Note: the PDK is modified. The flow below ran on ASAP7 with modified .lib files, in which the cells' delays, pin capacitances and power were randomly rescaled. The results are therefore not those of the original ASAP7. The other PDK files (.lef, .gds, wire RC) are unchanged.

<file path="src/rtl/pwm_reg_master.sv">
// pwm_reg_master: command/response bus initiator for the PWM register block.
// Optional boot sequencer enabled by defining PWM_REG_MASTER_BOOT_EN.
`default_nettype none

module pwm_reg_master #(
  parameter int               WIDTH          = 16,
  parameter int               MAX_ADDR       = 6,
  parameter logic [WIDTH-1:0] BOOT_PSC       = '0,
  parameter logic [WIDTH-1:0] BOOT_ARR       = WIDTH'(16'hFFFF),
  parameter logic [WIDTH-1:0] BOOT_CMP_START = '0,
  parameter logic [WIDTH-1:0] BOOT_CMP_END   = WIDTH'(16'h8000),
  parameter logic [WIDTH-1:0] BOOT_DTG       = WIDTH'(1),
  parameter logic [WIDTH-1:0] BOOT_CFG       = '0,
  parameter logic             BOOT_CEN       = 1'b1
) (
  input  logic             clk_psc_i,
  input  logic             rst_n_i,
  input  logic             cmd_valid_i,
  output logic             cmd_ready_o,
  input  logic             cmd_write_i,
  input  logic [7:0]       cmd_addr_i,
  input  logic [WIDTH-1:0] cmd_wdata_i,
  output logic             rsp_valid_o,
  input  logic             rsp_ready_i,
  output logic [WIDTH-1:0] rsp_rdata_o,
  output logic             rsp_err_o,
  output logic             wr_en_o,
  output logic             rd_en_o,
  output logic [7:0]       addr_o,
  output logic [WIDTH-1:0] wr_data_o,
  input  logic [WIDTH-1:0] rd_data_i,
  output logic             busy_o
);

  typedef enum logic [1:0] {
    S_BOOT = 2'd0,
    S_IDLE = 2'd1,
    S_BUS  = 2'd2,
    S_RESP = 2'd3
  } state_t;

`ifdef PWM_REG_MASTER_BOOT_EN
  localparam state_t RESET_STATE = S_BOOT;
`else
  localparam state_t RESET_STATE = S_IDLE;
`endif

  state_t           state_q;
  logic             cmd_ready_q;
  logic             busy_q;
  logic             wr_en_q;
  logic             rd_en_q;
  logic [7:0]       addr_q;
  logic [WIDTH-1:0] wdata_q;
  logic             err_q;
  logic             rsp_valid_q;
  logic [WIDTH-1:0] rsp_rdata_q;
  logic             rsp_err_q;
  logic             cmd_illegal;

  assign cmd_illegal = (32'(cmd_addr_i) > 32'(MAX_ADDR));

`ifdef PWM_REG_MASTER_BOOT_EN
  logic [2:0]       boot_idx_q;
  logic [7:0]       boot_addr;
  logic [WIDTH-1:0] boot_wdata;
  logic             boot_last_done;

  // Index 6 maps to addr 0 so the counter enable is written only after configuration.
  assign boot_addr      = (boot_idx_q == 3'd6) ? 8'd0 : 8'(boot_idx_q + 3'd1);
  assign boot_last_done = wr_en_q && (addr_q == 8'd0);

  always_comb begin
    boot_wdata = '0;
    case (boot_idx_q)
      3'd0:    boot_wdata = BOOT_PSC;
      3'd1:    boot_wdata = BOOT_ARR;
      3'd2:    boot_wdata = BOOT_CMP_START;
      3'd3:    boot_wdata = BOOT_CMP_END;
      3'd4:    boot_wdata = WIDTH'(BOOT_DTG[7:0]);
      3'd5:    boot_wdata = BOOT_CFG;
      default: boot_wdata = WIDTH'(BOOT_CEN);
    endcase
  end
`else
  logic unused_boot_params;
  assign unused_boot_params = ^{BOOT_PSC, BOOT_ARR, BOOT_CMP_START, BOOT_CMP_END,
                                BOOT_DTG, BOOT_CFG, BOOT_CEN};
`endif

  always_ff @(posedge clk_psc_i or negedge rst_n_i) begin
    if (!rst_n_i) begin
      state_q     <= RESET_STATE;
      cmd_ready_q <= 1'b0;
      busy_q      <= 1'b0;
      wr_en_q     <= 1'b0;
      rd_en_q     <= 1'b0;
      addr_q      <= '0;
      wdata_q     <= '0;
      err_q       <= 1'b0;
      rsp_valid_q <= 1'b0;
      rsp_rdata_q <= '0;
      rsp_err_q   <= 1'b0;
`ifdef PWM_REG_MASTER_BOOT_EN
      boot_idx_q  <= 3'd0;
`endif
    end else begin
      case (state_q)
        S_IDLE: begin
          if (cmd_valid_i && cmd_ready_q) begin
            cmd_ready_q <= 1'b0;
            busy_q      <= 1'b1;
            err_q       <= cmd_illegal;
            state_q     <= S_BUS;
            if (!cmd_illegal) begin
              wr_en_q <= cmd_write_i;
              rd_en_q <= !cmd_write_i;
              addr_q  <= cmd_addr_i;
              wdata_q <= cmd_write_i ? cmd_wdata_i : '0;
            end
          end else begin
            cmd_ready_q <= 1'b1;
          end
        end

        S_BUS: begin
          wr_en_q     <= 1'b0;
          rd_en_q     <= 1'b0;
          addr_q      <= '0;
          wdata_q     <= '0;
          rsp_valid_q <= 1'b1;
          rsp_rdata_q <= rd_en_q ? rd_data_i : '0;
          rsp_err_q   <= err_q;
          state_q     <= S_RESP;
        end

        S_RESP: begin
          if (rsp_ready_i) begin
            rsp_valid_q <= 1'b0;
            rsp_rdata_q <= '0;
            rsp_err_q   <= 1'b0;
            err_q       <= 1'b0;
            busy_q      <= 1'b0;
            cmd_ready_q <= 1'b1;
            state_q     <= S_IDLE;
          end
        end

        S_BOOT: begin
`ifdef PWM_REG_MASTER_BOOT_EN
          if (boot_last_done) begin
            wr_en_q     <= 1'b0;
            addr_q      <= '0;
            wdata_q     <= '0;
            busy_q      <= 1'b0;
            cmd_ready_q <= 1'b1;
            boot_idx_q  <= 3'd0;
            state_q     <= S_IDLE;
          end else begin
            wr_en_q <= 1'b1;
            addr_q  <= boot_addr;
            wdata_q <= boot_wdata;
            busy_q  <= 1'b1;
            if (boot_idx_q != 3'd6) begin
              boot_idx_q <= boot_idx_q + 3'd1;
            end
          end
`else
          state_q <= S_IDLE;
`endif
        end

        default: state_q <= S_IDLE;
      endcase
    end
  end

  assign cmd_ready_o = cmd_ready_q;
  assign busy_o      = busy_q;
  assign wr_en_o     = wr_en_q;
  assign rd_en_o     = rd_en_q;
  assign addr_o      = addr_q;
  assign wr_data_o   = wdata_q;
  assign rsp_valid_o = rsp_valid_q;
  assign rsp_rdata_o = rsp_rdata_q;
  assign rsp_err_o   = rsp_err_q;

endmodule

`default_nettype wire

</file>
<file path="config.mk">
export PLATFORM = asap7
export DESIGN_NAME = pwm_reg_master
export DESIGN_NICKNAME = d
export VERILOG_FILES = /design/src/rtl/pwm_reg_master.sv
export SDC_FILE = /design/constraint.sdc
export NUM_CORES = 1
export LEC_CHECK = 0
export ABC_AREA = 0
export BUFFER_PORTS_ARGS = -buffer_cell BUFx2_ASAP7_75t_R
export CORE_ASPECT_RATIO = 0.5
export CORE_UTILIZATION = 54
export CORNER = TC
export CTS_CLUSTER_DIAMETER = 5
export DETAILED_ROUTE_END_ITERATION = 8
export PLACE_DENSITY = 0.85
export SETUP_SLACK_MARGIN = 40.0
export SLEW_MARGIN = 40
export SYNTH_ARGS = -nofsm -noshare
export SYNTH_HDL_FRONTEND = slang
export SYNTH_SLANG_ARGS = --single-unit
export TC_NLDM_LIB_FILES = /design/modified/asap7sc7p5t_AO_RVT_TT_nldm_211120.lib /design/modified/asap7sc7p5t_INVBUF_RVT_TT_nldm_220122.lib /design/modified/asap7sc7p5t_OA_RVT_TT_nldm_211120.lib /design/modified/asap7sc7p5t_SIMPLE_RVT_TT_nldm_211120.lib /design/modified/asap7sc7p5t_SEQ_RVT_TT_nldm_220123.lib
</file>
<file path="constraint.sdc">
# times in ps, capacitances in fF
create_clock -name clk_psc_i -period 450 [get_ports clk_psc_i]
set_input_delay 45 -clock clk_psc_i [delete_from_list [all_inputs] [get_ports clk_psc_i]]
set_output_delay 45 -clock clk_psc_i [all_outputs]
set_load 1 [all_outputs]
</file>
<file path="asap7_excerpts/config.mk">
# From asap7/config.mk (excerpt)
# A value set with ?= is a default, which the design's own settings replace.
export DONT_USE_CELLS          = *x1p*_ASAP7* *xp*_ASAP7*
export DONT_USE_CELLS          += SDF* ICG*
export IO_PLACER_H             ?= M4
export IO_PLACER_V             ?= M5
export PLACE_DENSITY ?= 0.60
export MIN_ROUTING_LAYER       ?= M2
export MIN_CLK_ROUTING_LAYER   ?= M4
export MAX_ROUTING_LAYER       ?= M7
</file>
<file path="asap7_excerpts/tech.lef">
# From asap7/lef/asap7_tech_1x_201209.lef (excerpt)
LAYER M2
  TYPE ROUTING ;
  DIRECTION HORIZONTAL ;
  WIDTH 0.018 ;
  PITCH 0.045 0.036 ;
END M2
LAYER M3
  TYPE ROUTING ;
  DIRECTION VERTICAL ;
  PITCH 0.036 ;
  WIDTH 0.018 ;
END M3
LAYER M4
  TYPE ROUTING ;
  DIRECTION HORIZONTAL ;
  PITCH 0.048 ;
  WIDTH 0.024 ;
END M4
LAYER M5
  TYPE ROUTING ;
  DIRECTION VERTICAL ;
  PITCH 0.048 ;
  WIDTH 0.024 ;
END M5
LAYER M6
  TYPE ROUTING ;
  DIRECTION HORIZONTAL ;
  PITCH 0.064 ;
  WIDTH 0.032 ;
END M6
LAYER M7
  TYPE ROUTING ;
  DIRECTION VERTICAL ;
  PITCH 0.064 ;
  WIDTH 0.032 ;
  TYPE ROUTING ;
  DIRECTION VERTICAL ;
END M7
# From asap7/lef/asap7sc7p5t_28_R_1x_220121a.lef (excerpt)
SITE asap7sc7p5t
  CLASS CORE ;
  SIZE 0.054 BY 0.270 ;
END asap7sc7p5t
</file>
<file path="asap7_excerpts/setRC.tcl">
# From asap7/setRC.tcl (excerpt)
# Resistance in kohm and capacitance in fF, per um of wire. Final timing uses extracted values instead.
set_layer_rc -layer M2 -resistance 4.62311E-02 -capacitance 1.84542E-01
set_layer_rc -layer M3 -resistance 3.63251E-02 -capacitance 1.53955E-01
set_layer_rc -layer M4 -resistance 2.03083E-02 -capacitance 1.89434E-01
set_layer_rc -layer M5 -resistance 1.93005E-02 -capacitance 1.71593E-01
set_layer_rc -layer M6 -resistance 1.18619E-02 -capacitance 1.76146E-01
set_layer_rc -layer M7 -resistance 1.25311E-02 -capacitance 1.47030E-01
set_wire_rc -signal -resistance 3.23151E-02 -capacitance 1.73323E-01
set_wire_rc -clock -resistance 5.13971E-02 -capacitance 1.44549E-01
</file>
<file path="asap7_excerpts/modified/cells.lib">
/* modified .lib (not the original values) */
/* An excerpt, not the whole library; the values are the modified ones that the flow read. It holds,
   for a selection of cell families, the type with the most total area after synthesis (run 1). Some
   cells of the worst setup path after layout (run 1) are included. Some of that path's arcs have
   their delay table, with only the index points near the path's slews and loads. The other tables
   are samples, cut to their first index points. Units and nominal conditions, the same in each
   file, are given once. Everything else is left out. */
/* /design/modified/asap7sc7p5t_AO_RVT_TT_nldm_211120.lib (modified) */
library (asap7sc7p5t_AO_RVT_TT_nldm_211120) {
  delay_model : table_lookup;
  capacitive_load_unit (1,ff);
  leakage_power_unit : "1pW";
  time_unit : "1ps";
  voltage_unit : "1V";
  input_threshold_pct_fall : 50;
  input_threshold_pct_rise : 50;
  nom_voltage : 0.7;
  output_threshold_pct_fall : 50;
  output_threshold_pct_rise : 50;
  slew_lower_threshold_pct_fall : 10;
  slew_lower_threshold_pct_rise : 10;
  slew_upper_threshold_pct_fall : 90;
  slew_upper_threshold_pct_rise : 90;
  lu_table_template (delay_template_7x7_x1) {
    variable_1 : input_net_transition;
    variable_2 : total_output_net_capacitance;
  }
  power_lut_template (power_template_7x7_x1) {
    variable_1 : input_transition_time;
    variable_2 : total_output_net_capacitance;
  }
  cell (AO21x1_ASAP7_75t_R) {
    area : 0.08748;
    pin (Y) {
      direction : output;
      function : "(A1 * A2) + (B)";
      max_capacitance : 46.08;
      timing () {
        related_pin : "A2";
        timing_sense : positive_unate;
        timing_type : combinational;
        cell_rise (delay_template_7x7_x1) {
          index_1 ("10, 20");
          index_2 ("0.72, 1.44");
          values ( \
            "17.4127, 20.5426", \
            "20.1619, 23.2804" \
          );
        }
      }
    }
    pin (A1) {
      direction : input;
      capacitance : 0.522663;
      rise_capacitance : 0.522663;
      fall_capacitance : 0.51463;
    }
    pin (A2) {
      direction : input;
      capacitance : 0.535819;
      rise_capacitance : 0.535819;
      fall_capacitance : 0.535433;
    }
    pin (B) {
      direction : input;
      capacitance : 0.536493;
      rise_capacitance : 0.530639;
      fall_capacitance : 0.536493;
    }
  }
  cell (AO22x1_ASAP7_75t_R) {
    area : 0.13122;
    leakage_power () {
      value : 236.898;
    }
    pin (Y) {
      direction : output;
      function : "(A1 * A2) + (B1 * B2)";
      max_capacitance : 46.08;
      internal_power () {
        related_pin : "B2";
        when : "(!A1 * !A2 * B1)";
        rise_power (power_template_7x7_x1) {
          index_1 ("5, 10, 20");
          index_2 ("0.72, 1.44, 2.88");
          values ( \
            "0.121386, 0.126361, 0.131069", \
            "0.118076, 0.122543, 0.127357", \
            "0.112482, 0.115423, 0.119893" \
          );
        }
      }
    }
    pin (A1) {
      direction : input;
      capacitance : 0.350889;
      rise_capacitance : 0.350889;
      fall_capacitance : 0.350372;
    }
    pin (A2) {
      direction : input;
      capacitance : 0.384061;
      rise_capacitance : 0.380003;
      fall_capacitance : 0.384061;
    }
    pin (B1) {
      direction : input;
      capacitance : 0.373116;
      rise_capacitance : 0.373116;
      fall_capacitance : 0.368094;
    }
    pin (B2) {
      direction : input;
      capacitance : 0.398035;
      rise_capacitance : 0.398035;
      fall_capacitance : 0.397845;
    }
  }
}
/* /design/modified/asap7sc7p5t_INVBUF_RVT_TT_nldm_220122.lib (modified) */
library (asap7sc7p5t_INVBUF_RVT_TT_nldm_211120) {
  lu_table_template (delay_template_7x7_x1) {
    variable_1 : input_net_transition;
    variable_2 : total_output_net_capacitance;
  }
  power_lut_template (power_template_7x7_x1) {
    variable_1 : input_transition_time;
    variable_2 : total_output_net_capacitance;
  }
  cell (BUFx2_ASAP7_75t_R) {
    area : 0.0729;
    leakage_power () {
      value : 244.203;
    }
    pin (Y) {
      direction : output;
      function : "A";
      max_capacitance : 92.16;
    }
    pin (A) {
      direction : input;
      capacitance : 0.475508;
      rise_capacitance : 0.475508;
      fall_capacitance : 0.475465;
    }
  }
  cell (BUFx3_ASAP7_75t_R) {
    area : 0.08748;
    pin (Y) {
      direction : output;
      function : "A";
      max_capacitance : 92.16;
      timing () {
        related_pin : "A";
        timing_sense : positive_unate;
        timing_type : combinational;
        cell_rise (delay_template_7x7_x1) {
          index_1 ("80, 160, 320");
          index_2 ("11.52, 23.04");
          values ( \
            "49.3612, 65.3557", \
            "59.5782, 75.5176", \
            "73.0534, 88.8841" \
          );
        }
      }
    }
    pin (A) {
      direction : input;
      capacitance : 0.560335;
      rise_capacitance : 0.560335;
      fall_capacitance : 0.560314;
    }
  }
  cell (INVx1_ASAP7_75t_R) {
    area : 0.04374;
    leakage_power () {
      value : 71.6223;
    }
    pin (Y) {
      direction : output;
      function : "!A";
      max_capacitance : 46.08;
      timing () {
        related_pin : "A";
        timing_sense : negative_unate;
        timing_type : combinational;
        cell_rise (delay_template_7x7_x1) {
          index_1 ("5, 10");
          index_2 ("0.72, 1.44, 2.88");
          values ( \
            "6.76901, 9.64443, 15.264", \
            "8.52537, 11.3836, 16.9666" \
          );
        }
      }
      internal_power () {
        related_pin : "A";
        rise_power (power_template_7x7_x1) {
          index_1 ("5, 10, 20");
          index_2 ("0.72, 1.44");
          values ( \
            "0.144675, 0.148461", \
            "0.138322, 0.141893", \
            "0.136094, 0.138352" \
          );
        }
      }
    }
    pin (A) {
      direction : input;
      capacitance : 0.632327;
      rise_capacitance : 0.632327;
      fall_capacitance : 0.63204;
    }
  }
}
/* /design/modified/asap7sc7p5t_OA_RVT_TT_nldm_211120.lib (modified) */
library (asap7sc7p5t_OA_RVT_TT_nldm_211120) {
  lu_table_template (delay_template_7x7_x1) {
    variable_1 : input_net_transition;
    variable_2 : total_output_net_capacitance;
  }
  cell (OA211x2_ASAP7_75t_R) {
    area : 0.11664;
    leakage_power () {
      value : 294.71;
    }
    pin (Y) {
      direction : output;
      function : "(A1 * B * C) + (A2 * B * C)";
      max_capacitance : 92.16;
      timing () {
        related_pin : "A1";
        timing_sense : positive_unate;
        timing_type : combinational;
        cell_rise (delay_template_7x7_x1) {
          index_1 ("5, 10");
          index_2 ("1.44, 2.88");
          values ( \
            "27.3517, 31.7045", \
            "28.8166, 33.175" \
          );
        }
      }
    }
    pin (A1) {
      direction : input;
      capacitance : 0.463687;
      rise_capacitance : 0.458967;
      fall_capacitance : 0.463687;
    }
    pin (A2) {
      direction : input;
      capacitance : 0.491063;
      rise_capacitance : 0.490818;
      fall_capacitance : 0.491063;
    }
    pin (B) {
      direction : input;
      capacitance : 0.374121;
      rise_capacitance : 0.374121;
      fall_capacitance : 0.368172;
    }
    pin (C) {
      direction : input;
      capacitance : 0.384231;
      rise_capacitance : 0.384231;
      fall_capacitance : 0.376063;
    }
  }
}
/* /design/modified/asap7sc7p5t_SIMPLE_RVT_TT_nldm_211120.lib (modified) */
library (asap7sc7p5t_SIMPLE_RVT_TT_nldm_211120) {
  lu_table_template (delay_template_7x7_x1) {
    variable_1 : input_net_transition;
    variable_2 : total_output_net_capacitance;
  }
  cell (AND3x1_ASAP7_75t_R) {
    area : 0.08748;
    leakage_power () {
      value : 123.935;
    }
    pin (Y) {
      direction : output;
      function : "(A * B * C)";
      max_capacitance : 46.08;
      timing () {
        related_pin : "C";
        timing_sense : positive_unate;
        timing_type : combinational;
        cell_rise (delay_template_7x7_x1) {
          index_1 ("20, 40, 80");
          index_2 ("0.72, 1.44");
          values ( \
            "30.2015, 34.5312", \
            "33.5677, 38.0037", \
            "38.7234, 43.2523" \
          );
        }
      }
    }
    pin (A) {
      direction : input;
      capacitance : 0.548472;
      rise_capacitance : 0.547865;
      fall_capacitance : 0.548472;
    }
    pin (B) {
      direction : input;
      capacitance : 0.514304;
      rise_capacitance : 0.514304;
      fall_capacitance : 0.503224;
    }
    pin (C) {
      direction : input;
      capacitance : 0.51363;
      rise_capacitance : 0.51363;
      fall_capacitance : 0.501528;
    }
  }
  cell (NAND2x1_ASAP7_75t_R) {
    area : 0.08748;
    leakage_power () {
      value : 148.714;
    }
    pin (Y) {
      direction : output;
      function : "(!A) + (!B)";
      max_capacitance : 46.08;
      timing () {
        related_pin : "B";
        timing_sense : negative_unate;
        timing_type : combinational;
        cell_rise (delay_template_7x7_x1) {
          index_1 ("20, 40, 80");
          index_2 ("5.76, 11.52");
          values ( \
            "45.42, 75.9254", \
            "55.6155, 85.9204", \
            "74.3237, 105.587" \
          );
        }
      }
    }
    pin (A) {
      direction : input;
      capacitance : 1.18822;
      rise_capacitance : 1.18822;
      fall_capacitance : 1.14477;
    }
    pin (B) {
      direction : input;
      capacitance : 1.1884;
      rise_capacitance : 1.18661;
      fall_capacitance : 1.1884;
    }
  }
  cell (NOR2x1_ASAP7_75t_R) {
    area : 0.08748;
    leakage_power () {
      value : 95.1928;
    }
    pin (Y) {
      direction : output;
      function : "(!A * !B)";
      max_capacitance : 46.08;
      timing () {
        related_pin : "A";
        timing_sense : negative_unate;
        timing_type : combinational;
        cell_rise (delay_template_7x7_x1) {
          index_1 ("5, 10");
          index_2 ("0.72, 1.44");
          values ( \
            "9.4011, 12.243", \
            "10.9242, 13.7885" \
          );
        }
      }
    }
    pin (A) {
      direction : input;
      capacitance : 1.17159;
      rise_capacitance : 1.12758;
      fall_capacitance : 1.17159;
    }
    pin (B) {
      direction : input;
      capacitance : 1.1901;
      rise_capacitance : 1.1901;
      fall_capacitance : 1.18721;
    }
  }
  cell (OR5x1_ASAP7_75t_R) {
    area : 0.11664;
    leakage_power () {
      value : 146.73;
    }
    pin (Y) {
      direction : output;
      function : "(A) + (B) + (C) + (D) + (E)";
      max_capacitance : 46.08;
      timing () {
        related_pin : "A";
        timing_sense : positive_unate;
        timing_type : combinational;
        cell_rise (delay_template_7x7_x1) {
          index_1 ("5, 10, 20");
          index_2 ("0.72, 1.44, 2.88");
          values ( \
            "13.233, 15.8224, 20.5779", \
            "14.6183, 17.1872, 21.9287", \
            "17.266, 19.8157, 24.5398" \
          );
        }
      }
    }
    pin (A) {
      direction : input;
      capacitance : 0.619993;
      rise_capacitance : 0.619993;
      fall_capacitance : 0.618356;
    }
    pin (B) {
      direction : input;
      capacitance : 0.5636;
      rise_capacitance : 0.549787;
      fall_capacitance : 0.5636;
    }
    pin (C) {
      direction : input;
      capacitance : 0.561607;
      rise_capacitance : 0.547398;
      fall_capacitance : 0.561607;
    }
    pin (D) {
      direction : input;
      capacitance : 0.562363;
      rise_capacitance : 0.548449;
      fall_capacitance : 0.562363;
    }
    pin (E) {
      direction : input;
      capacitance : 0.607133;
      rise_capacitance : 0.592211;
      fall_capacitance : 0.607133;
    }
  }
  cell (TIEHIx1_ASAP7_75t_R) {
    area : 0.04374;
    leakage_power () {
      value : 1.28018;
    }
    pin (H) {
      direction : output;
      function : "1";
    }
  }
}
/* /design/modified/asap7sc7p5t_SEQ_RVT_TT_nldm_220123.lib (modified) */
library (asap7sc7p5t_SEQ_RVT_TT_nldm_220123) {
  lu_table_template (delay_template_7x7) {
    variable_1 : input_net_transition;
    variable_2 : total_output_net_capacitance;
  }
  power_lut_template (passive_power_template_7x1) {
    variable_1 : input_transition_time;
  }
  cell (DFFASRHQNx1_ASAP7_75t_R) {
    area : 0.37908;
    leakage_power () {
      value : 343.38;
    }
    pin (QN) {
      direction : output;
      function : "IQN";
      max_capacitance : 46.08;
      timing () {
        related_pin : "CLK";
        timing_sense : non_unate;
        timing_type : rising_edge;
        cell_fall (delay_template_7x7) {
          index_1 ("10, 20, 40, 80");
          index_2 ("5.76, 11.52");
          values ( \
            "102.144, 128.953", \
            "106.315, 133.125", \
            "113.348, 140.177", \
            "123.546, 150.38" \
          );
        }
      }
    }
    pin (CLK) {
      direction : input;
      capacitance : 0.36569;
      rise_capacitance : 0.36569;
      fall_capacitance : 0.364266;
      internal_power () {
        when : "(!D * !RESETN * !SETN * !QN)";
        rise_power (passive_power_template_7x1) {
          index_1 ("5, 10, 20");
          values ( \
            "0.333767, 0.330135, 0.324035" \
          );
        }
      }
    }
    pin (D) {
      direction : input;
      capacitance : 0.443726;
      rise_capacitance : 0.443726;
      fall_capacitance : 0.441416;
    }
    pin (RESETN) {
      direction : input;
      capacitance : 0.584434;
      rise_capacitance : 0.584434;
      fall_capacitance : 0.582486;
    }
    pin (SETN) {
      direction : input;
      capacitance : 0.852766;
      rise_capacitance : 0.85102;
      fall_capacitance : 0.852766;
    }
    ff (IQN,IQNN) {
      clear : "!SETN";
      clocked_on : "CLK";
      next_state : "!D";
      preset : "!RESETN";
    }
  }
}
</file>
# results with the modified .lib
Yosys cells after proc, flatten, opt, wreduce, memory -nomap -nowiden:

Index checks and enable logic that the tools add are counted.
Widths: inputs -> output; s select.

* bits in registers: 49
* latch bits: 0
* RAM bits: 0
* bits in read-only memories: 0
* input bits: 45
* output and inout bits: 46
* memories kept: 0

* add/subtract/negate cells: 0
* $mul: 0
* div/mod/pow operators: 0
* $lt $le $gt $ge: 1
* eq/ne operators: 6
* shifts and indexed selects: 0
* mux-type cells: 29
* bitwise gates (word level): 0
* reduce and logical (&&, ||, !) cells: 11

Operator list (count)
* $mux 16: 5
* $pmux 16 s2: 2
* $mux 8: 2
* $pmux 8 s2: 1
* $pmux 1 s2: 7
* $mux 1: 9
* $gt 8x3->1 const B: 1
* $pmux 2 s4: 1
* $ne 2x2->1 const B: 3
* $reduce_and 2->1: 3
* $reduce_and 3->1: 2
* $reduce_bool 2->1: 3
* $eq 2x2->1 const B: 2
* $mux 2: 2
* $eq 2x1->1 const B: 1
* $logic_not 2->1: 1
* $logic_and 1x1->1: 1
* $logic_not 1->1: 1

Logic depth before layout (Yosys ltp):

Gate-level depths: netlist (run 1).

* word-level depth: 4
* gate-level depth with buffers: 6
* depth with buffers taken out: 5

Worst setup path after synthesis (run 1):

OpenSTA, ideal clock, no wires.

* path type: flip-flop to flip-flop
* start point: register state_q[0]
* end point: register wdata_q[0] (netlist: wr_data_o[0])
* setup time: 23.2 ps
* arrival time: 265.2 ps
* data required time: 426.8 ps
* path slack: 161.6 ps
* cell stages (with the launch flop): 7
* buffers on the path: 1
* path through: DFFASRHQNx1 -> INVx3 -> AND4x2 -> INVx4 -> NOR3x1 -> BUFx6f -> AO21x1

* cells in the longest elaborated chain, start to end: 3

RTL lines
* from (decl): RTL line 48 `state_t state_q;`
* from (signal assigned): RTL line 93 `state_q <= RESET_STATE;`
* from (signal assigned): RTL line 114 `state_q <= S_BUS;`
* from (signal assigned): RTL line 134 `state_q <= S_RESP;`
* $eq 2x1->1 or $eq 2x2->1 (tied branches): RTL line 108 `case (state_q)`
* $ne 2x2->1 (no line) or $reduce_bool 2->1 (tied branches)
* $reduce_and 3->1 (no line)
* to (signal assigned): RTL line 119 `wdata_q <= cmd_write_i ? cmd_wdata_i : '0;`
* to (decl): RTL line 54 `logic [WIDTH-1:0] wdata_q;`

Several ways; a longest one is shown, not always the timed one.
A chain may end at the register's enable or synchronous reset.

Final worst setup path (run 1):

* start point: register state_q[0]
* end point: register wdata_q[8] (netlist: wr_data_o[8])

Same word-level chain as after synthesis.

The excerpt's cells in the synthesized netlist (run 1):

Cells by type
* DFFASRHQNx1: count 49, area 18.575 µm²
* AO22x1: count 17, area 2.231 µm²
* INVx1: count 49, area 2.143 µm²
* AND3x1: count 23, area 2.012 µm²
* OA211x2: count 17, area 1.983 µm²
* AO21x1: count 21, area 1.837 µm²
* BUFx2: count 12, area 0.875 µm²
* NOR2x1: count 6, area 0.525 µm²
* NAND2x1: count 2, area 0.175 µm²
* OR5x1: count 1, area 0.117 µm²
* TIEHIx1: count 1, area 0.044 µm²
* other types (13): count 22, area 2.449 µm²
* total: count 220, area 32.965 µm²

Slew, load and delay along the final worst setup path (run 1):

Extracted parasitics: loads include the wires, and delays are computed at the effective capacitance, not at the whole load.

* path type: flip-flop to flip-flop
* launch clock arrival: 57.1 ps

Arcs
* DFFASRHQNx1: arc CLK to QN, transitions rise to fall, input wire delay 0.0 ps, input slew 23.6 ps, load 5.78 fF, arc delay 107.5 ps
* NAND2x1: arc B to Y, transitions fall to rise, input wire delay 0.4 ps, input slew 71.5 ps, load 11.36 fF, arc delay 98.8 ps
* BUFx3: arc A to Y, transitions rise to rise, input wire delay 3.6 ps, input slew 152.3 ps, load 12.76 fF, arc delay 59.5 ps
* AND3x1: arc C to Y, transitions rise to rise, input wire delay 2.5 ps, input slew 47.6 ps, load 0.79 fF, arc delay 34.9 ps
* AO21x1: arc A2 to Y, transitions rise to rise, input wire delay 0.1 ps, input slew 16.6 ps, load 0.48 fF, arc delay 18.2 ps

* arrival time: 382.6 ps
* data required time: 488.2 ps
* path slack: 105.6 ps

# results with the modified .lib
==> results by group, run 1 <==
Run status
  • Status: finished clean

Worst setup path
  • Crit. End Element: flop
  • Startpoint types: flop
  • Critical path arrival: 383 ps
  • Crit path max fanout: 21
  • Reg2reg path depth: 4
  • Worst path required time: 488 ps
  • CP Class: flop to flop

Timing
  • Final clock skew: 2.65 ps
  • Hold Vio Cnt, Final: 0
  • Slew Limit Headroom: 52.4%
  • Fin worst setup slack: 106 ps
  • Slew @ Worst Pin: 152 ps
  • Final Cycle Share: 76.5%
  • Tmin final: 344 ps
  • Final hold slack: 8.30 ps
  • Unrepaired setup endpoints after global routing: no
  • Top achievable clock speed: 2900 MHz
  • Setup TNS after final layout: 0 ps
  • Max-slew violations: 0
  • Finish-stage setup viols: 0

Global routing
  • Gr usage total: 8.65%
  • First-pass GRT wire length: 1.11 mm
  • Largest net degree at the start of global routing: 50
  • Grt ovf: 0
  • Vias in the first global route: 2,573

Layout
  • Layout cell share with drive strength beyond 1: 40.6%
  • Fin cells: 412
  • Final #Nets: 416
  • P&R area growth vs syn: 33.8%
  • Register Area: 18.6 sq um
  • N_diodes: 0
  • FILL cells: 297
  • Commonest non-fill, non-tap cell in the layout: BUFx2
  • Multi-input gate area: 10.6 sq um
  • Final Instance Area: 44.1 sq um
  • Most frequent cells in the layout: 109 x BUFx2, 49 x INVx1, 49 x DFFASRHQNx1, 49 x TIEHIx1, 23 x AND3x1

Placed design
  • IO buf count: 90
  • Post-place instance area: 41.5 sq um
  • HPWL after DPL: 481 um
  • Pre-CTS WS: 117 ps
  • Placer Congestion: 0.548
  • Placed Instances: 384

Power
  • P_leak: 54.2 nW
  • Cell area power density: 7170 nW/um^2
  • VDD IR-drop max: 4.78 mV

Clock network
  • Clock slew seen by the registers of the worst setup and hold paths: 24 ps
  • Total of cells resized after clock tree synthesis: 0
  • H-tree level count: 2
  • Clock Tree Buf Depth: 2
  • CTS buffer count: 5
  • Clock latency on the worst-skew pair: 57 ps
  • CTS tree: done
  • Post-CTS Repair Setup Buffers: 0
  • Sink Count: 49
  • Cts hold-fix bufs: 13
  • Clk root buf: BUFx4

Routing
  • Routed WL: 685 um
  • Drc violations: 0
  • DR WL/cell: 1.66 um
  • Via density: 6.27
  • DRT iter0 DRCs: 52
  • Detailed-route via count: 2,584
  • First-pass DRT Iterations: 4
  • Post-DRT Antenna Nets: 0

Synthesis
  • Mapped Cells: 220
  • Synth area leaders: DFFASRHQNx1 56%, AO22x1 6.8%, INVx1 6.5%, AND3x1 6.1%, OA211x2 6.0%
  • Post-synth top area share: 56.3%
  • Yosys top cell by area: DFFASRHQNx1
  • Sequential area share after synthesis: 56.3%
  • Syn_area_per_cell: 0.150 sq um
  • Synth unique cells: 24
  • Post-Synthesis Cell Area: 33.0 sq um
  • Yosys Warn Count: 1
  • Seq cells post-synth: 49

Floorplanning
  • CORE AREA: 59.5 sq um
  • Num ports: 91
  • Row Count: 20
  • Die height: 7.53 um
  • Die Area: 98.2 sq um
  • Initial Utilization: 55.4%
  • Die Wd: 13.0 um

Job
  • Max_cap viols: 0

Min path
  • Hold Crit Class: primary input to async pin
-- final timing paths --
path | slack, ps | endpoint | from
worst max-delay path | 106 | wr_data_o[8] | state_q[0]
worst min-delay path | 8 | wr_data_o[10] | rst_n_i
worst max register to register | 106 | wr_data_o[8] | state_q[0]
worst min register to register | 73 | addr_o[3] | addr_o[3]
max in group asynchronous | 394 | rsp_rdata_o[3] | rst_n_i
min in group clk_psc_i | 13 | state_q[1] | rsp_ready_i
-- per-layer routing --
layer,part of all wire (%),wire [um],global-route usage (%)
M2,31,215,17.2
M3,50,344,18.5
M4,11,76,3.26
M5,7.3,50,3.73
M6,0,0,0
M7,0,0,0
-- critical path, cell delays in order, from the launching register on --
cell	delay, ps
DFFASRHQNx1	108
NAND2x1	99
BUFx3	60
AND3x1	35
AO21x1	18
-- synth_stat cells --
master / number
AO21x1: 21
OR5x1: 1
BUFx4f: 1
NOR3x1: 1
INVx3: 1
INVx4: 1
OA21x2: 10
AND4x2: 1
OA211x2: 17
AND3x1: 23
NAND2x1: 2
INVx1: 49
DFFASRHQNx1: 49
INVx2: 1
AO22x1: 17
OAI21x1: 1
NOR2x1: 6
AO32x1: 1
OR3x1: 1
OR2x2: 1
TIEHIx1: 1
BUFx2: 12
BUFx6f: 1
BUFx12f: 1
-- cells by family (layout without fill, tap and decap cells) --
kind of cell	after synthesis	after routing	share of synthesized area (%)
and+or+nand+nor	36	36	9.95
AOI/OAI and AO/OA	67	67	22.2
buffers and inverters	67	171	11.4
DFF	49	49	56.3
other	1	49	0.133
-- per-stage QoR --
stage               utilization [%]  power, mW
floorplan                         -      0.221
global placement               69.7      0.240
detailed placement             69.7      0.241
CTS                            72.7      0.314
global route                   74.1      0.326
finish                         74.1      0.316
-- flip-flops by register name, summed over array words and instances (netlist names) --
signal / count
addr_o: 8
busy_o: 1
cmd_ready_o: 1
err_q: 1
rd_en_o: 1
rsp_err_o: 1
rsp_rdata_o: 16
rsp_valid_o: 1
state_q: 2
wr_data_o: 16
wr_en_o: 1
-- power breakdown --
group	internal [mW]	switching [mW]	leakage [nW]	total (mW)
Combinational	0.0548	0.0514	44.0	0.106
Sequential	0.129	0.00795	8.51	0.137
Clock	0.0396	0.0333	1.69	0.0729
Total	0.223	0.0926	54.2	0.316
-- cell type report --
cell class              count  share of cell area, %
repair buffers            111                   19.2
well taps                  40                   2.64
inverters                  52                   5.36
tie cells                  49                   4.86
multi-input cells         103                   24.0
flip-flops and latches     49                   42.1
clock inverters             1                  0.132
clock buffers               7                   1.72
Note: power is estimated with default switching activity, not from simulation.
==> run 2: changes to the inputs <==
ABC_AREA = 1   (was 0)
CORE_UTILIZATION = 53   (was 54)
PLACE_DENSITY = 0.82   (was 0.85)
clock period = 345 ps   (was 450 ps; I/O delays follow)
# results with the modified .lib
==> run 2 against run 1 <==
Effect of this change: sequential power grew 130%; synthesized area grew 15%; combinational power grew to 3.5 times the previous value; largest power group is now combinational cells; register-to-register slack lost 49 ps; sequential share of layout area shrank 4.9 points; final area grew 13%; highest routed layer unchanged; synthesized cell count grew 34%; non-clock buffer count grew 9; clock power grew 27%; count of clock-buffer cells in the layout is the same; via count grew 12%.
==> results by group, run 2 <==
Worst setup path
  • Worst R2R End: wr_data_o[0]
  • Critical path arrival: 324 ps
  • CP Class: flop to flop
  • Reg2reg path depth: 7
  • Flop-to-flop setup slack: 56 ps
  • Startpoint types: flop
  • Crit path max fanout: 13
  • Worst path required time: 380 ps
  • Crit. End Element: flop
  • Start of the worst register-to-register path: state_q[0]

Floorplanning
  • CORE AREA: 67.4 sq um
  • Die Area: 111 sq um
  • Num ports: 91
  • Row Count: 21
  • Initial Utilization: 56.1%
  • Die height: 7.97 um
  • Die Wd: 13.9 um

Global routing
  • Gr usage total: 8.85%
  • Largest net degree at the start of global routing: 50
  • Vias in the first global route: 2,841
  • Grt ovf: 0
  • First-pass GRT wire length: 1.25 mm

Synthesis
  • Fraction of registers with async set/reset: 100%
  • Yosys Warn Count: 1
  • Synth unique cells: 27
  • Sequential area share after synthesis: 49.1%
  • Post-Synthesis Cell Area: 37.8 sq um
  • Syn_area_per_cell: 0.129 sq um
  • Most frequent cells after synthesis: 102 x INVx1, 49 x DFFASRHQNx1, 36 x OAI21x1
  • Mapped Cells: 294
  • Post-synth top flop: DFFASRHQNx1
  • Synth area leaders: DFFASRHQNx1 49%, INVx1 12%, OAI21x1 11%, OR3x1 7.6%, AO21x1 5.6%
  • Seq cells post-synth: 49
  • Post-synth top area share: 49.1%
  • Count leader, synth: INVx1
  • Yosys top cell by area: DFFASRHQNx1

Layout
  • Final #Nets: 500
  • Most frequent cells in the layout: 109 x BUFx2, 102 x INVx1, 49 x DFFASRHQNx1, 49 x TIEHIx1, 36 x OAI21x1
  • N_diodes: 0
  • Layout cell share with drive strength beyond 1: 31.0%
  • Final Instance Area: 49.9 sq um
  • Commonest non-fill, non-tap cell in the layout: BUFx2
  • P&R area growth vs syn: 32.0%
  • Fin cells: 497

Clock network
  • H-tree level count: 2
  • Clk root buf: BUFx4
  • Clock latency on the worst-skew pair: 58 ps
  • Clock Tree Buf Depth: 2
  • CTS buffer count: 5
  • CTS tree: done
  • Clock slew seen by the registers of the worst setup and hold paths: 24 ps
  • Sink Count: 49

Power
  • VDD IR-drop max: 6.14 mV
  • Cell area power density: 15,800 nW/um^2
  • P_leak: 57.5 nW

Timing
  • Unrepaired setup endpoints after global routing: no
  • Slew Limit Headroom: 61.0%
  • Slew @ Worst Pin: 125 ps
  • Final clock skew: 3.40 ps
  • Final Cycle Share: 83.7%
  • Top achievable clock speed: 3460 MHz
  • Max-slew violations: 0
  • Tmin final: 289 ps
  • Finish-stage setup viols: 0
  • Hold Vio Cnt, Final: 0
  • Setup TNS after final layout: 0 ps

Routing
  • DRT iter0 DRCs: 60
  • Routed WL: 783 um
  • Post-DRT Antenna Nets: 0
  • DR WL/cell: 1.58 um
  • M4 Wirelength: 88 um
  • Detailed-route via count: 2,898
  • Wire length on M2: 274 um
  • Via density: 5.83
  • Wire length on M3: 365 um
  • First-pass DRT Iterations: 4
  • Drc violations: 0

Min path
  • Hold Path Stages: 4
  • Hold Crit Class: primary input to flop
  • Worst Hold Path EP: wr_data_o[5]
  • Hold path startpoint: cmd_wdata_i[5]

Placed design
  • Post-place instance area: 46.7 sq um
  • HPWL after DPL: 571 um
  • Placer Congestion: 0.570
  • IO buf count: 90
  • Placed Instances: 465

Job
  • Max_cap viols: 0

Run status
  • Status: finished clean
==> run 2: changes by cell type after synthesis, sizes merged, moves of 3 or more <==
cell,previous run,this run
INV,52,105
OAI21,1,36
OR3,1,33
AND3,23,2
AO22,17,0
OA211,17,0
OA21,10,0
AOI21,0,7
NOR2,6,11
AO21,21,24
==> run 2: routing by layer <==
layer / track usage (%) / part of all wire, % / up-vias
M1: - / - / 1148
M6: 0 / 0 / 0
M3: 18.4 / 47 / 219
M4: 2.99 / 11 / 53
M5: 3.95 / 6.8 / 0
M7: 0 / 0 / -
M2: 18.4 / 35 / 1478
==> run 2: cell families after synthesis <==
family                 share of synthesized area (%)
flip-flops                                      49.1
AO/OA/AOI/OAI                                   21.2
buffers and inverters                           16.3
AND/OR/NAND/NOR                                 13.2
other                                          0.116
==> run 2: worst max path at each step <==
stage,from,to
after floorplan,state_q[1],addr_o[2]
after global placement,state_q[1],wr_data_o[2]
after detailed placement,state_q[1],wr_data_o[2]
after CTS,state_q[1],rsp_rdata_o[11]
after global routing,state_q[0],wr_data_o[15]
final,state_q[0],wr_data_o[0]
==> run 2: critical path, stage by stage, from the launching register on <==
cell and delay [ps]:
DFFASRHQNx1 77, BUFx6f 27, INVx4 14, NAND2x2 20, AOI211x1 33, AOI21x1 25
BUFx3 44, OAI21x1 20
==> run 2: final cells by class <==
cell class	count	area (sq um)
Timing Repair Buffer	120	9.48
Sequential cell	49	18.6
Tap cell	42	1.22
Tie cell	49	2.14
Clock buffer	7	0.758
Multi-Input combinational cell	125	13.0
Inverter	105	4.69
Fill cell	369	17.5
==> run 2: per-stage QoR <==
step / total power [mW] / hold slack (ps) / setup WS [ps] / util [%]
after floorplan: 0.577 / 1.43 / 50.6 / -
after global placement: 0.667 / 47.8 / 42.4 / 69.4
after detailed placement: 0.675 / 48.1 / 30.2 / 69.4
after CTS: 0.777 / 0.0833 / 41.8 / 72.3
after global routing: 0.816 / 0.245 / 48.5 / 74.1
final: 0.786 / 1.09 / 56.3 / 74.1
==> run 2: repair_timing <==
| item | CTS | global route |
|---|---|---|
| resized for setup | 0 | 1 |
| hold endpoints to repair | 25 | 9 |
| setup endpoints to repair | 17 | 29 |
| gates cloned | 0 | 0 |
| setup buffers | 3 | 2 |
| hold buffers | 12 | 6 |
==> run 2: report_power, final <==
part,internal [mW],switching [mW],total (mW)
clock network,0.0508,0.0415,0.0923
registers,0.291,0.0263,0.318
logic,0.182,0.194,0.376
==> run 3: changes to the inputs <==
ABC_AREA = 0   (was 1)
CORE_UTILIZATION = 46   (was 53)
PLACE_DENSITY = 0.78   (was 0.82)
clock period = 260 ps   (was 345 ps; I/O delays follow)
# results with the modified .lib
==> run 3 against run 2 <==
Effect of this change: clock skew fell by 0.057 ps; sequential power is 26% lower; maximum frequency up 11%; via count down 2.3%; routed wire length grew 2.7%; largest cell class unchanged; total power down 22%; critical path depth fell by 2; sequential cell count unchanged; final area is 3.5% lower.
==> results by group, run 3 (synthesis gave the netlist of run 1 again) <==
Global routing
  • Largest net degree at the start of global routing: 39
  • Vias in the first global route: 2,852
  • Gr usage total: 9.02%
  • Grt ovf: 0
  • First-pass GRT wire length: 1.31 mm

Floorplanning
  • Die Wd: 14.0 um
  • Initial Utilization: 48.7%
  • Num ports: 91
  • Die Area: 112 sq um
  • Row Count: 21
  • CORE AREA: 67.7 sq um
  • Die height: 7.99 um

Worst setup path
  • Startpoint types: flop
  • CP Class: flop to flop
  • Crit path max fanout: 38
  • Critical path arrival: 312 ps
  • Worst path required time: 313 ps
  • Crit. End Element: flop
  • Reg2reg path depth: 5

Layout
  • N_diodes: 0
  • Final #Nets: 461
  • Most frequent cells in the layout: 144 x BUFx2, 49 x DFFASRHQNx1, 49 x TIEHIx1
  • Layout cell share with drive strength beyond 1: 47.8%
  • Multi-input gate area: 11.1 sq um
  • FILL cells: 340
  • Commonest non-fill, non-tap cell in the layout: BUFx2
  • Register Area: 18.6 sq um
  • P&R area growth vs syn: 46.1%
  • Final Instance Area: 48.2 sq um

Routing
  • DRT iter0 DRCs: 49
  • Via density: 6.18
  • DR WL/cell: 1.76 um
  • Detailed-route via count: 2,830
  • Routed WL: 804 um
  • Post-DRT Antenna Nets: 0
  • First-pass DRT Iterations: 4
  • Drc violations: 0

Placed design
  • Post-place instance area: 42.5 sq um
  • IO buf count: 90
  • HPWL after DPL: 529 um
  • Pre-CTS WS: -0.621 ps
  • Placer Congestion: 0.539

Clock network
  • Clk root buf: BUFx4
  • Clock latency on the worst-skew pair: 58 ps
  • Clock slew seen by the registers of the worst setup and hold paths: 25 ps
  • Clock Tree Buf Depth: 2
  • CTS buffer count: 5
  • Sink Count: 49
  • CTS tree: done
  • H-tree level count: 2

Timing
  • Final Cycle Share: 99.7%
  • Hold Vio Cnt, Final: 0
  • Finish-stage setup viols: 0
  • Slew Limit Headroom: 60.9%
  • Final clock skew: 3.34 ps
  • Slew @ Worst Pin: 125 ps
  • Max-slew violations: 0
  • Final hold slack: 3.16 ps
  • Top achievable clock speed: 3860 MHz
  • Tmin final: 259 ps
  • Unrepaired setup endpoints after global routing: yes
  • Fin worst setup slack: 0.750 ps

Run status
  • Status: finished clean

Power
  • VDD IR-drop max: 5.78 mV
  • Cell area power density: 12,700 nW/um^2
  • P_leak: 62.7 nW

Min path
  • Hold Crit Class: primary input to flop
  • Hold Path Stages: 3

Job
  • Max_cap viols: 0
## run 3: power by group
group	total [mW]	switching [mW]	internal [mW]	leakage [nW]
logic	0.252	0.109	0.143	52.5
registers	0.234	0.0110	0.223	8.51
clock network	0.127	0.0592	0.0680	1.69
## run 3: critical path, cell delays in order, from the launching register on
cell and delay (ps):
DFFASRHQNx1 92, INVx2 26, NAND2x1 20, BUFx10 34, OA211x2 50, AO21x1 22
## run 3: through the flow
step / cells / util [%] / TNS [ps] / power [mW]
5_1_grt: 458 / 71.2 / -28.2 / 0.631
4_1_cts: 457 / 70.9 / 0 / 0.605
6_report: 458 / 71.2 / 0 / 0.614
2_1_floorplan: 268 / - / -315 / 0.393
3_3_place_gp: 393 / 62.8 / 0 / 0.445
3_5_place_dp: 393 / 62.8 / -1.07 / 0.448
## run 3: final cells by class
class                   instances  area share [%]
flip-flops and latches         49            38.6
clock inverters                 1           0.121
multi-input cells             104            23.0
inverters                      52            4.93
repair buffers                155            24.9
tie cells                      49            4.45
well taps                      42            2.54
clock buffers                   6            1.48
## run 3: final timing paths
check / start / to / slack, ps
max: state_q[1] / wr_data_o[13] / 0.7
min: cmd_addr_i[1] / addr_o[1] / 3
max reg2reg: state_q[1] / wr_data_o[13] / 0.7
min reg2reg: addr_o[7] / addr_o[7] / 73
max in group asynchronous: rst_n_i / rsp_rdata_o[11] / 179
min in group asynchronous: rst_n_i / state_q[0] / 17
## run 3: metal layers
| metal | vias up | GRT usage, % | routed length (um) |
|---|---|---|---|
| M1 | 1067 | - | - |
| M2 | 1472 | 17.4 | 249 |
| M3 | 224 | 19.0 | 403 |
| M4 | 67 | 3.10 | 85 |
| M5 | 0 | 4.83 | 66 |
| M6 | 0 | 0 | 0 |
| M7 | - | 0 | 0 |
## run 3: what timing repair did
| action | 4_1_cts | 5_1_grt |
|---|---|---|
| cloned | 2 | 0 |
| resized for setup | 7 | 2 |
| setup buffers | 2 | 0 |
| hold buffers | 53 | 1 |
| pin swaps | 5 | 5 |
| endpoints found under the hold margin | 65 | 1 |
| endpoints found under the setup margin | 48 | 47 |
